===== config.mk =====
export PLATFORM = ihp-sg13g2
export DESIGN_NAME = i2s_tx
export DESIGN_NICKNAME = d
export VERILOG_FILES = /design/src/rtl/i2s_tx.sv
export SDC_FILE = /design/constraint.sdc
export NUM_CORES = 1
export LEC_CHECK = 0
export ABC_AREA = 1
export BUFFER_PORTS_ARGS = -buffer_cell sg13g2_buf_2
export CORE_MARGIN = 22
export CORE_UTILIZATION = 60
export DETAILED_ROUTE_END_ITERATION = 12
export GPL_TIMING_DRIVEN = 0
export PLACE_DENSITY_LB_ADDON = 0.3
export SYNTH_ARGS = -nofsm -noshare
export SYNTH_HDL_FRONTEND = slang
export SYNTH_SLANG_ARGS = --single-unit

===== constraint.sdc =====
create_clock -name clk -period 2.9 [get_ports clk]
set_clock_uncertainty 0.2 [all_clocks]
set_input_delay 0 -clock clk [delete_from_list [all_inputs] [get_ports clk]]
set_output_delay 0 -clock clk [all_outputs]
set_load 0.02 [all_outputs]

===== src/rtl/i2s_tx.sv =====
// I2S transmitter: latches one stereo pair per frame, serialises it MSB-first
// with BCLK/LRCLK derived from clk, and pulses sample_req on each latch.
//
// Ports:
//   clk, reset_n           system clock, async active-low reset
//   en                     run request, sampled at frame boundaries
//   sample_l_i, sample_r_i signed samples, captured at frame boundaries
//   bclk, lrclk, sdata     I2S bus (sdata/lrclk change on BCLK falling events)
//   sample_req             one-cycle pulse when the hold registers load
//   tone_i                 test-tone select (only with I2S_TX_TONE_EN)
//
// Optional feature macro: I2S_TX_TONE_EN adds a square-wave test tone
// (+/-TONE_AMP, sign flipping every TONE_HALF frames) selected by tone_i.
module i2s_tx #(
   parameter int CLK_DIV = 4,
   parameter int DATA_W  = 16,
`ifdef I2S_TX_TONE_EN
   parameter int TONE_HALF = 24,
   parameter logic signed [DATA_W-1:0] TONE_AMP = 16'sd8192,
`endif
   parameter int SLOT_W  = 32
) (
   input  logic              clk,
   input  logic              reset_n,
   input  logic              en,
`ifdef I2S_TX_TONE_EN
   input  logic              tone_i,
`endif
   input  logic [DATA_W-1:0] sample_l_i,
   input  logic [DATA_W-1:0] sample_r_i,
   output logic              bclk,
   output logic              lrclk,
   output logic              sdata,
   output logic              sample_req
);

   localparam int FRAME = 2 * SLOT_W;
   localparam int BW    = $clog2(FRAME);
   localparam int DCW   = (CLK_DIV > 1) ? $clog2(CLK_DIV) : 1;

   localparam logic [DCW-1:0] DIV_LAST = DCW'(CLK_DIV - 1);
   localparam logic [BW-1:0]  BIT_LAST = BW'(FRAME - 1);

   typedef enum logic {IDLE, RUN} state_t;

   state_t            state_q, state_d;
   logic [DCW-1:0]    div_cnt;
   logic [BW-1:0]     bit_cnt;
   logic [DATA_W-1:0] hold_l, hold_r;
   logic [DATA_W-1:0] load_l, load_r;

   logic tick, fall, wrap, load, stop;

   logic [BW-1:0]     bit_nxt, k;
   logic              lr_nxt, sd_nxt;
   logic [DATA_W-1:0] word, sh;

   // state register
   always_ff @(posedge clk or negedge reset_n) begin
      if (!reset_n) state_q <= IDLE;
      else          state_q <= state_d;
   end

   // next state
   always_comb begin
      state_d = state_q;
      unique case (state_q)
         IDLE:    if (en)   state_d = RUN;
         RUN:     if (stop) state_d = IDLE;
         default:           state_d = IDLE;
      endcase
   end

   // control strobes
   always_comb begin
      tick = 1'b0;
      fall = 1'b0;
      wrap = 1'b0;
      load = 1'b0;
      stop = 1'b0;
      if (state_q == RUN) begin
         tick = (div_cnt == DIV_LAST);
         fall = tick && bclk;
         wrap = fall && (bit_cnt == BIT_LAST);
         load = wrap && en;
         stop = wrap && !en;
      end
   end

   // next bit position and the data bit it carries
   always_comb begin
      bit_nxt = wrap ? '0 : bit_cnt + BW'(1);
      lr_nxt  = (bit_nxt >= BW'(SLOT_W));
      k       = lr_nxt ? bit_nxt - BW'(SLOT_W) : bit_nxt;
      word    = lr_nxt ? hold_r : hold_l;
      sh      = word << (k - BW'(1));
      sd_nxt  = 1'b0;
      if (k != '0 && k <= BW'(DATA_W)) sd_nxt = sh[DATA_W-1];
   end

`ifdef I2S_TX_TONE_EN
   localparam int TCW = (TONE_HALF > 1) ? $clog2(TONE_HALF) : 1;

   logic [TCW-1:0]    tone_cnt;
   logic              tone_neg;
   logic [DATA_W-1:0] tone_val;

   assign tone_val = tone_neg ? -TONE_AMP : TONE_AMP;
   assign load_l   = tone_i ? tone_val : sample_l_i;
   assign load_r   = tone_i ? tone_val : sample_r_i;

   // counts tone frames; sign flips after TONE_HALF loads
   always_ff @(posedge clk or negedge reset_n) begin
      if (!reset_n) begin
         tone_cnt <= '0;
         tone_neg <= 1'b0;
      end else if (state_q == IDLE || !tone_i) begin
         tone_cnt <= '0;
         tone_neg <= 1'b0;
      end else if (load) begin
         if (tone_cnt == TCW'(TONE_HALF - 1)) begin
            tone_cnt <= '0;
            tone_neg <= ~tone_neg;
         end else begin
            tone_cnt <= tone_cnt + TCW'(1);
         end
      end
   end
`else
   assign load_l = sample_l_i;
   assign load_r = sample_r_i;
`endif

   // datapath; IDLE and the stopping boundary force reset values
   always_ff @(posedge clk or negedge reset_n) begin
      if (!reset_n) begin
         div_cnt    <= '0;
         bit_cnt    <= BIT_LAST;
         bclk       <= 1'b0;
         lrclk      <= 1'b1;
         sdata      <= 1'b0;
         sample_req <= 1'b0;
         hold_l     <= '0;
         hold_r     <= '0;
      end else if (state_q == IDLE || stop) begin
         div_cnt    <= '0;
         bit_cnt    <= BIT_LAST;
         bclk       <= 1'b0;
         lrclk      <= 1'b1;
         sdata      <= 1'b0;
         sample_req <= 1'b0;
         hold_l     <= '0;
         hold_r     <= '0;
      end else begin
         sample_req <= load;
         if (tick) begin
            div_cnt <= '0;
            bclk    <= ~bclk;
         end else begin
            div_cnt <= div_cnt + DCW'(1);
         end
         if (fall) begin
            bit_cnt <= bit_nxt;
            lrclk   <= lr_nxt;
            sdata   <= sd_nxt;
         end
         if (load) begin
            hold_l <= load_l;
            hold_r <= load_r;
         end
      end
   end

endmodule


==> implementation parameters, run 1 <==
Parameter                              Value

Status
  Status ... finished clean

Synth
  Fraction of the yosys area taken by sequential cells ... 52.89%
  Simple-gate share of the synthesized area ... 24.67%
  Total standard cell area after synthesis ... 4075 um^2
  Count of state elements after synthesis ... 44
  Mapped Nets ... between 200 and 300
  Main combinational cell family by area after synthesis ... simple AND/OR/NAND/NOR gates
  Compound-gate portion of the synthesized area ... 12.02%
  Synth Instances ... between 200 and 300
  Share of cell area taken by muxes after synthesis ... 0%
  Unique cell type count in the Yosys netlist ... 19
  Synthesis Warnings ... 1
  Cell accounting for the most synthesized area ... sg13g2_dfrbpq_1
  Synthesized area per cell ... roughly 16 um^2
  Cell types occupying the most area after synthesis ... sg13g2_dfrbpq_1, sg13g2_nand2_2, sg13g2_o21ai_1
  Share of the synthesized netlist area taken by xor and xnor gates ... 0.3562%
  Share of the synthesized area in the top cell type ... 52.89%

Clock network
  Number of levels in the clock H-tree ... 3
  Maximum clock insertion buffer count ... 2
  Post CTS Setup Buffer Count ... 0
  Clock tree from TritonCTS ... done
  CTS Hold Buffers Added ... 39
  Cts repair resizes ... 0
  Register clock-pin slew on the reported worst setup and hold paths ... 0.05 ns
  Skew-Pair Late Insertion Delay ... 0.23 ns
  Number of CTS-inserted buffers ... 9
  CTS sink count ... 44
  Master cell of the clock root buffer ... sg13g2_buf_4

Place
  Worst slack at placement ... 0.7153 ns
  Total of buffers placed on input and output ports ... 38
  Sum of net half-perimeters after detailed placement ... ~6 mm
  Global placer's final weighted congestion ... 0.5023

Worst setup path
  Count of cells along the worst register-to-register path ... 12
  Critical register-to-register path endpoint ... hold_l[8]
  Worst-path fanout max ... 8
  Critical path class ... reg -> reg
  Category of the worst setup path launch point ... flop
  Reg2Reg Launch Point ... bit_cnt[1]
  Worst path required time ... about 2.8 ns
  Endpoint type of the worst setup path ... flop
  Worst path arrival time ... 2.24 ns
  Register-to-register path setup slack ... around 0.56 ns

Die
  Area of the die ... 15980 um^2
  # IOs ... 39
  Tap cell instance count ... 0
  Initial Utilization ... 62.55%
  Die boundary height ... 126.4 um
  Core Area ... roughly 6500 um^2
  Total number of placement rows ... 21
  Die span in x ... approximately 130 um

Layout
  Antenna cells ... 0
  Sequential Area ... between 2000 and 2500 um^2
  Share of post-route cells with drive strength above 1 ... 25.00%
  Fillers ... roughly 260
  Finished Core Util ... 82.18%
  Post-synthesis to final-layout area growth ... 31.39%
  Total number of nets in the final design ... about 400
  Area of the multi-input gates ... 1510 um^2

Global route
  Vias in the first global route ... between 2000 and 2500
  Largest net degree at the start of global routing ... 9
  Overflow left after global routing ... 0
  Number of antenna violations at the first check in global routing ... 0
  Global-route wire length before repair ... about 15 mm
  Overall global routing resource usage ... 8.405%

Drt
  Residual DRC count ... 0
  First drt pass iteration count ... 4
  Count of nets left with antenna violations after detail routing ... 0
  DR iter-0 viols ... 151
  Vias/cell ... 5.755
  Total Wirelength ... 9.079 mm
  Routed wire length per instance ... 24.41 um
  Total via count after detailed routing ... 2141

Hold path
  Worst-case hold path end point ... div_cnt[0]
  Worst Hold Launch ... div_cnt[0]
  Count of cells along the worst hold path ... 1
  Hold Crit Class ... reg -> reg

Power and ir drop
  Worst VDD drop ... 0.003095 V
  P per Cell Area ... 196.7 nW/um^2
  Leakage power total ... 117.5 nW

STA
  Peak clock frequency supported by timing ... between 400 and 500 MHz
  Transition time at the pin with the least slew margin ... 0.2505 ns
  Slew headroom ... 90.01%
  Setup Viol. Count Final ... 0
  Min setup slack post-route ... 0.5583 ns
  Total negative setup slack ... 0 ns
  Final worst path period need ... 2.342 ns
  Final period util ... approximately 81%
  Hold Violations, Final ... 0
  Final Max Slew Viols ... 0
  Number of max-fanout violations in the final report ... 0
  Setup repair after global routing missed its margin ... no

Job
  Max_cap viols ... 0
[area by class of cell]
cell class,count,area share (%)
clock inverters,4,0.4066
inverters,41,4.168
flip-flops and latches,44,40.26
clock buffers,9,2.440
multi-input cells,166,28.19
repair buffers,97,21.04
plain buffers,11,3.490
[how the worst max path moves through the flow]
| stage | startpoint | depth (start not counted) | endpoint | slack, ns |
|---|---|---|---|---|
| 2_1_floorplan | bit_cnt[1] | 9 | hold_l[10] | 1.51 |
| 3_3_place_gp | bit_cnt[1] | 9 | hold_r[13] | 1.37 |
| 3_5_place_dp | bit_cnt[1] | 12 | hold_l[13] | 0.72 |
| 4_1_cts | bit_cnt[1] | 12 | hold_r[13] | 0.62 |
| 5_1_grt | bit_cnt[1] | 12 | hold_r[13] | 0.40 |
| 6_report | bit_cnt[1] | 12 | hold_l[8] | 0.56 |
[cells in the mapped netlist]
| library cell | n |
|---|---|
| sg13g2_buf_2 | 3 |
| sg13g2_buf_4 | 2 |
| sg13g2_nor2_2 | 3 |
| sg13g2_dfrbpq_1 | 44 |
| sg13g2_nand3_1 | 28 |
| sg13g2_buf_16 | 1 |
| sg13g2_a21oi_1 | 16 |
| sg13g2_nand2_2 | 32 |
| sg13g2_nor2_1 | 12 |
| sg13g2_buf_1 | 2 |
| sg13g2_nor2b_1 | 1 |
| sg13g2_inv_1 | 41 |
| sg13g2_xor2_1 | 1 |
| sg13g2_nand2b_1 | 2 |
| sg13g2_o21ai_1 | 38 |
| sg13g2_nor3_2 | 1 |
| sg13g2_nand2b_2 | 1 |
| sg13g2_nand2_1 | 31 |
| sg13g2_buf_8 | 3 |
[power breakdown]
| part | switching [mW] | total, mW | internal [mW] |
|---|---|---|---|
| Combinational | 0.0189 | 0.0568 | 0.0378 |
| Sequential | 0 | 0.741 | 0.741 |
| Clock | 0.137 | 0.256 | 0.118 |
| Total | 0.156 | 1.05 | 0.897 |
[metrics by stage]
| stage | instance area [um^2] | instances | total power [mW] | hold slack, ns |
|---|---|---|---|---|
| CTS | 5354 | 372 | 1.052 | 0.08903 |
| global route | 5354 | 372 | 1.082 | 0.08878 |
| detailed placement | 4565 | 320 | 0.7773 | -0.03502 |
| floorplan | 4075 | 262 | 0.7503 | -0.1073 |
| finish | 5354 | 372 | 1.053 | 0.09170 |
| global placement | 4420 | 300 | 0.7738 | -0.03904 |
[registers in the layout (all words and copies together) (netlist names)]
register	cells
bit_cnt	5
state_q	1
lrclk	1
bclk	1
sdata	1
sample_req	1
hold_r	16
div_cnt	2
hold_l	16
[placed cells by master (no fill, tap or decap)]
master,n
sg13g2_a21oi_1,16
sg13g2_buf_1,22
sg13g2_buf_16,1
sg13g2_buf_2,41
sg13g2_buf_4,11
sg13g2_buf_8,3
sg13g2_dfrbpq_1,44
sg13g2_dlygate4sd3_1,39
sg13g2_inv_1,45
sg13g2_nand2_1,31
sg13g2_nand2_2,32
sg13g2_nand2b_1,2
sg13g2_nand2b_2,1
sg13g2_nand3_1,28
sg13g2_nor2_1,12
sg13g2_nor2_2,3
sg13g2_nor2b_1,1
sg13g2_nor3_2,1
sg13g2_o21ai_1,38
sg13g2_xor2_1,1
[kinds of logic after synthesis]
logic type | after synthesis
simple gates | 111
xor+xnor | 1
buf+inv | 52
compound gates | 54
flops | 44
[routing by layer]
| layer | wire length, um | vias up | GRT usage (%) | part of all wire [%] |
|---|---|---|---|---|
| Metal1 | - | 1089 | - | - |
| Metal2 | 4671 | 949 | 22.79 | 51 |
| Metal3 | 3584 | 103 | 11.44 | 39 |
| Metal4 | 822 | 0 | 0.9792 | 9.1 |
| Metal5 | 0 | - | 0 | 0 |
[critical path, cell delays in order (launching register included)]
cell	delay (ns)
sg13g2_dfrbpq_1	0.21
sg13g2_buf_16	0.09
sg13g2_buf_1	0.17
sg13g2_nor2_2	0.14
sg13g2_nand3_1	0.15
sg13g2_buf_4	0.12
sg13g2_buf_1	0.15
sg13g2_nand2b_2	0.16
sg13g2_nor2_2	0.21
sg13g2_buf_8	0.14
sg13g2_nand2_2	0.04
sg13g2_dlygate4sd3_1	0.39
sg13g2_o21ai_1	0.06
Power figures use the tool's default switching activity.
==> inputs of run 2 (changes only) <==
Settings changed: ABC_AREA 1 to 0, CORE_UTILIZATION 60 to 56.
Clock period 2.9 ns to 2.2 ns, I/O delays scaled along.
==> implementation parameters, run 2 <==
Parameter                              Value

Status
  Status ... finished clean

Synth
  Share of cell area taken by muxes after synthesis ... 6.841%
  Share of the synthesized netlist area taken by xor and xnor gates ... 2.219%
  Total standard cell area after synthesis ... 3926 um^2
  Unique cell type count in the Yosys netlist ... 32
  Fraction of the yosys area taken by sequential cells ... 54.92%
  Commonest cells in the netlist ... sg13g2_dfrbpq_1, sg13g2_inv_1, sg13g2_a22oi_1
  Share of the synthesized area in the top cell type ... between 50% and 60%
  Compound-gate portion of the synthesized area ... 11.57%
  Cell accounting for the most synthesized area ... sg13g2_dfrbpq_1
  Synthesized area per cell ... approximately 20 um^2
  Leading cell type by number of instances after synthesis ... sg13g2_dfrbpq_1
  Synthesis Warnings ... 1
  Mapped Nets ... roughly 240
  Simple-gate share of the synthesized area ... 11.70%
  Cell types occupying the most area after synthesis ... sg13g2_dfrbpq_1, sg13g2_a22oi_1, sg13g2_inv_1
  Count of state elements after synthesis ... 44
  Main combinational cell family by area after synthesis ... buffers and inverters
  Most instantiated flip-flop cell in the synthesis netlist ... sg13g2_dfrbpq_1
  Synth Instances ... about 200

Clock network
  Skew-Pair Late Insertion Delay ... around 0.23 ns
  Number of levels in the clock H-tree ... 3
  Maximum clock insertion buffer count ... 2
  Cts repair resizes ... 0
  Master cell of the clock root buffer ... sg13g2_buf_4
  CTS sink count ... 44
  Number of CTS-inserted buffers ... 9
  Register clock-pin slew on the reported worst setup and hold paths ... 0.04 ns
  Clock tree from TritonCTS ... done

Power and ir drop
  Clock power frac ... 11.8%
  Share of total power in sequential cells ... 57.2%
  Overall power after layout ... 2.799 mW
  Leakage power total ... ~140 nW
  Switching power summed over all nets ... 0.6704 mW
  Internal power contribution ... ~2.1 mW
  P per Cell Area ... 543.6 nW/um^2
  Worst VDD drop ... 0.005312 V
  Power share of the combinational group ... a little under a third
  Switching part of the total power ... 23.95%

STA
  Setup Viol. Count Final ... 0
  Peak clock frequency supported by timing ... slightly below 500 MHz
  Total negative setup slack ... 0 ns
  Final period util ... slightly above 90%
  Setup repair after global routing missed its margin ... no
  Final worst path period need ... roughly 2.0 ns
  Number of max-fanout violations in the final report ... 0
  Hold_ws ... 0.1077 ns
  Hold Violations, Final ... 0
  Final Max Slew Viols ... 0
  Transition time at the pin with the least slew margin ... about 0.27 ns
  Slew headroom ... 89.16%

Layout
  Antenna cells ... 0
  Post-synthesis to final-layout area growth ... 31.15%
  Share of post-route cells with drive strength above 1 ... 21.17%
  Total number of nets in the final design ... 340
  Largest registers ranked by flip-flop count ... hold_l: 16 flops, hold_r: 16 flops, bit_cnt: 5 flops
  Commonest cells after routing, fill and taps aside ... sg13g2_dfrbpq_1, sg13g2_inv_1, sg13g2_buf_2
  Most common cell after layout, fill and taps aside ... sg13g2_dfrbpq_1
  Finished Core Util ... about 78%
  Final non-filler cell area ... 5149 um^2

Hold path
  Hold Crit Class ... reg -> reg

Global route
  Largest net degree at the start of global routing ... 9
  Vias in the first global route ... ~2000
  Global-route wire length before repair ... approximately 13 mm
  Overflow left after global routing ... 0
  Number of antenna violations at the first check in global routing ... 0
  Overall global routing resource usage ... under 10%

Die
  Die boundary height ... 127.7 um
  Core Area ... 6630 um^2
  Area of the die ... 16320 um^2
  Total number of placement rows ... 21
  Tap cell instance count ... 0
  Die span in x ... approximately 130 um
  Initial Utilization ... 59.22%
  # IOs ... 39

Place
  Sum of net half-perimeters after detailed placement ... 5.925 mm
  Total of buffers placed on input and output ports ... 38
  Global placer's final weighted congestion ... 0.5029
  DP Area ... 4409 um^2

Worst setup path
  Worst-path fanout max ... 8
  Worst path arrival time ... between 1.5 and 2 ns
  Category of the worst setup path launch point ... flop
  Endpoint type of the worst setup path ... flop
  Critical path class ... reg -> reg
  Worst path required time ... 2.11 ns

Drt
  DR iter-0 viols ... 122
  Residual DRC count ... 0
  First drt pass iteration count ... 4
  Count of nets left with antenna violations after detail routing ... 0
  Routed wire length per instance ... 26.92 um
  Total Wirelength ... roughly 8.3 mm
  Total via count after detailed routing ... 1889
  Vias/cell ... a little over 6

Job
  Max_cap viols ... 0
## run 2: changes by cell type in the layout (fill, tap and decap cells not counted), moves of 4 or more
cell            before  now
sg13g2_and2_1        0    7
sg13g2_mux4_1        0    5
sg13g2_nand3_1      28    4
sg13g2_a21oi_1      16    5
sg13g2_nand2_2      32    0
sg13g2_nor2_1       12    8
sg13g2_nand2_1      31    6
sg13g2_inv_1        45   41
sg13g2_xnor2_1       0    4
sg13g2_o21ai_1      38    4
sg13g2_nand4_1       0    6
sg13g2_a22oi_1       0   33
## run 2: layout make-up
cell class	count	area, um^2
buffer	13	299.4
clock buffer	9	130.6
clock inverter	4	21.77
fill	254	1481
inverter	37	201.4
multi-input combinational	107	1270
sequential	44	2156
timing repair buffer	93	1071
## run 2: path summary, 6_finish.rpt
check | from | end | slack (ns) | cells past startpoint
setup / recovery | bit_cnt[2] | hold_l[1] | 0.17 | 10
hold / removal | div_cnt[0] | div_cnt[0] | 0.11 | 1
setup reg to reg | bit_cnt[2] | hold_l[1] | 0.17 | 10
hold reg to reg | div_cnt[0] | div_cnt[0] | 0.11 | 1
max in group asynchronous | reset_n | hold_l[1] | 1.15 | 4
min in group asynchronous | reset_n | div_cnt[0] | 0.34 | 3
## run 2: power groups by stage
stage / combinational (mW) / clock, mW / sequential [mW]
2_1_floorplan: 0.618 / 0 / 1.58
3_3_place_gp: 0.755 / 0 / 1.61
3_5_place_dp: 0.802 / 0 / 1.62
4_1_cts: 0.859 / 0.337 / 1.60
5_1_grt: 0.946 / 0.367 / 1.62
6_report: 0.869 / 0.329 / 1.60
## run 2: routing by layer
layer	vias to the layer above	GRT usage, %	wire (um)
Metal1	946	-	-
Metal2	861	20.16	4331
Metal3	82	10.81	3332
Metal4	0	0.3821	599
Metal5	-	0	0
## run 2: logic make-up (layout without fill, tap and decap cells)
kind of cell / count (synthesis) / after routing
xor gates and xnor gates: 6 / 6
AOI/OAI and AO/OA: 43 / 43
muxes: 9 / 9
and+or+nand+nor: 49 / 49
DFF: 44 / 44
buffers and inverters: 50 / 156
## run 2: critical path: stages (launching register included)
cell                  delay (ns)
sg13g2_dfrbpq_1             0.21
sg13g2_buf_16               0.09
sg13g2_buf_1                0.17
sg13g2_or2_2                0.21
sg13g2_nor3_2               0.13
sg13g2_and2_1               0.14
sg13g2_and3_1               0.16
sg13g2_buf_8                0.11
sg13g2_a22oi_1              0.06
sg13g2_dlygate4sd3_1        0.39
sg13g2_inv_1                0.04
## run 2: repair_timing
item / CTS / global route
setup buffers: 0 / 0
hold endpoints to repair: 45 / 0
hold buffers: 36 / 0
## run 2: metrics by stage
stage	std cells	setup slack (ns)
after CTS	307	0.1914
after floorplan	201	0.7691
final	307	0.1733
after detailed placement	258	0.2865
after global placement	239	0.6814
after global routing	307	0.09326
==> inputs of run 3 (changes only) <==
Settings changed: ABC_AREA 0 to 1, CORE_MARGIN 22 to 20.
==> implementation parameters, run 3 (synthesized netlist as in run 1, its figures left out) <==
Parameter                              Value

Status
  Status ... finished clean

Hold path
  Count of cells along the worst hold path ... 1
  Hold Crit Class ... reg -> reg
  Worst Hold Launch ... div_cnt[0]

Place
  Sum of net half-perimeters after detailed placement ... about 6 mm
  DP Area ... 4565 um^2
  Worst slack at placement ... -0.0001699 ns
  Post-placement cell count ... 320
  Global placer's final weighted congestion ... 0.5023
  Total of buffers placed on input and output ports ... 38

STA
  Number of max-fanout violations in the final report ... 0
  Final period util ... 96.25%
  Final worst path period need ... 2.118 ns
  Setup Viol. Count Final ... 0
  Slew headroom ... 89.92%
  Final Max Slew Viols ... 0
  Hold Violations, Final ... 0
  Min setup slack post-route ... a little over 0.08 ns
  Total negative setup slack ... 0 ns
  Transition time at the pin with the least slew margin ... 0.2526 ns
  Peak clock frequency supported by timing ... about 470 MHz
  Hold_ws ... 0.06898 ns

Die
  Tap cell instance count ... 0
  Die boundary height ... 125.3 um
  Die span in x ... 125.3 um
  Area of the die ... 15700 um^2
  Initial Utilization ... 60.43%
  Core Area ... 6744 um^2
  Total number of placement rows ... 21
  # IOs ... 39

Clock network
  Number of levels in the clock H-tree ... 3
  CTS sink count ... 44
  Clock tree from TritonCTS ... done
  Register clock-pin slew on the reported worst setup and hold paths ... 0.05 ns
  Number of CTS-inserted buffers ... 9
  Maximum clock insertion buffer count ... 2
  Master cell of the clock root buffer ... sg13g2_buf_4
  Skew-Pair Late Insertion Delay ... 0.23 ns

Power and ir drop
  Worst VDD drop ... 0.002797 V
  Overall power after layout ... 1.384 mW
  P per Cell Area ... 258.7 nW/um^2
  Switching power summed over all nets ... 0.2024 mW
  Power share of the combinational group ... 5.4%
  Clock power frac ... 24.1%
  Leakage power total ... 135.4 nW
  Switching part of the total power ... 14.62%
  Internal power contribution ... 1.182 mW
  Share of total power in sequential cells ... 70.5%

Drt
  DR iter-0 viols ... 126
  Residual DRC count ... 0
  Total Wirelength ... around 8.5 mm
  Routed wire length per instance ... between 20 and 25 um
  Vias/cell ... 5.691
  First drt pass iteration count ... 4
  Count of nets left with antenna violations after detail routing ... 0
  Total via count after detailed routing ... 2117

Layout
  Number of non-filler instances in the completed layout ... 372
  Largest registers ranked by flip-flop count ... hold_l: 16 flops, hold_r: 16 flops, bit_cnt: 5 flops
  Commonest cells after routing, fill and taps aside ... sg13g2_inv_1, sg13g2_buf_2, sg13g2_dfrbpq_1
  Share of post-route cells with drive strength above 1 ... between 20% and 30%
  Total number of nets in the final design ... ~410
  Finished Core Util ... a little under 80%
  Post-synthesis to final-layout area growth ... 31.30%
  Final non-filler cell area ... 5351 um^2
  Antenna cells ... 0

Global route
  Overflow left after global routing ... 0
  Number of antenna violations at the first check in global routing ... 0
  Overall global routing resource usage ... 7.827%
  Vias in the first global route ... 2199
  Global-route wire length before repair ... 13.59 mm
  Largest net degree at the start of global routing ... 9

Worst setup path
  Startpoint of the most critical setup path ... bit_cnt[1]
  Worst path required time ... between 2 and 2.5 ns
  Category of the worst setup path launch point ... flop
  Critical path class ... reg -> reg
  Worst path arrival time ... 2.01 ns
  Count of cells along the worst register-to-register path ... 12
  Worst-path fanout max ... 8
  Reg2Reg Launch Point ... bit_cnt[1]
  Endpoint type of the worst setup path ... flop

Job
  Max_cap viols ... 0
==> run 3: final timing paths <==
kind,to,slack [ns]
setup / recovery,hold_l[3],0.08
hold / removal,div_cnt[0],0.07
setup reg to reg,hold_l[3],0.08
hold reg to reg,div_cnt[0],0.07
max in group asynchronous,hold_r[12],1.24
min in group asynchronous,state_q,0.24
==> run 3: power by group through the flow <==
stage	Clock, mW	Combinational (mW)	Sequential [mW]
final	0.334	0.0743	0.976
after global routing	0.367	0.0783	0.975
after CTS	0.335	0.0734	0.976
after detailed placement	0	0.0368	0.988
after global placement	0	0.0321	0.988
after floorplan	0	0.000750	0.988
==> run 3: layout make-up <==
type	count	area [um^2]
Timing Repair Buffer	97	1123
Clock inverter	4	21.77
Sequential cell	44	2156
Buffer	11	186.9
Fill cell	249	1393
Inverter	41	223.2
Clock buffer	9	130.6
Multi-Input combinational cell	166	1510
==> run 3: metal layers <==
metal   GRT usage [%]  vias up  wire [um]  share of wire [%]
Metal1              -     1084          -                  -
Metal2          21.42      937       4357                 51
Metal3          10.73       91       3441                 41
Metal4         0.3900        5        614                7.2
Metal5         0.1832        -         76               0.90
==> run 3: worst max-delay path: stages (launching register included) <==
cell,delay (ns)
sg13g2_dfrbpq_1,0.21
sg13g2_buf_16,0.09
sg13g2_buf_1,0.16
sg13g2_nor2_2,0.13
sg13g2_nand3_1,0.14
sg13g2_buf_4,0.12
sg13g2_buf_2,0.12
sg13g2_nand2b_2,0.15
sg13g2_nor2_2,0.09
sg13g2_buf_8,0.10
sg13g2_nand2_1,0.04
sg13g2_dlygate4sd3_1,0.38
sg13g2_o21ai_1,0.05
==> run 3: what timing repair did <==
| item | 4_1_cts | 5_1_grt |
|---|---|---|
| pin swaps | 1 | 1 |
| hold endpoints to repair | 42 | 0 |
| resized for setup | 0 | 4 |
| setup buffers | 2 | 1 |
| endpoints found under the setup margin | 23 | 27 |
| hold buffers | 36 | 0 |
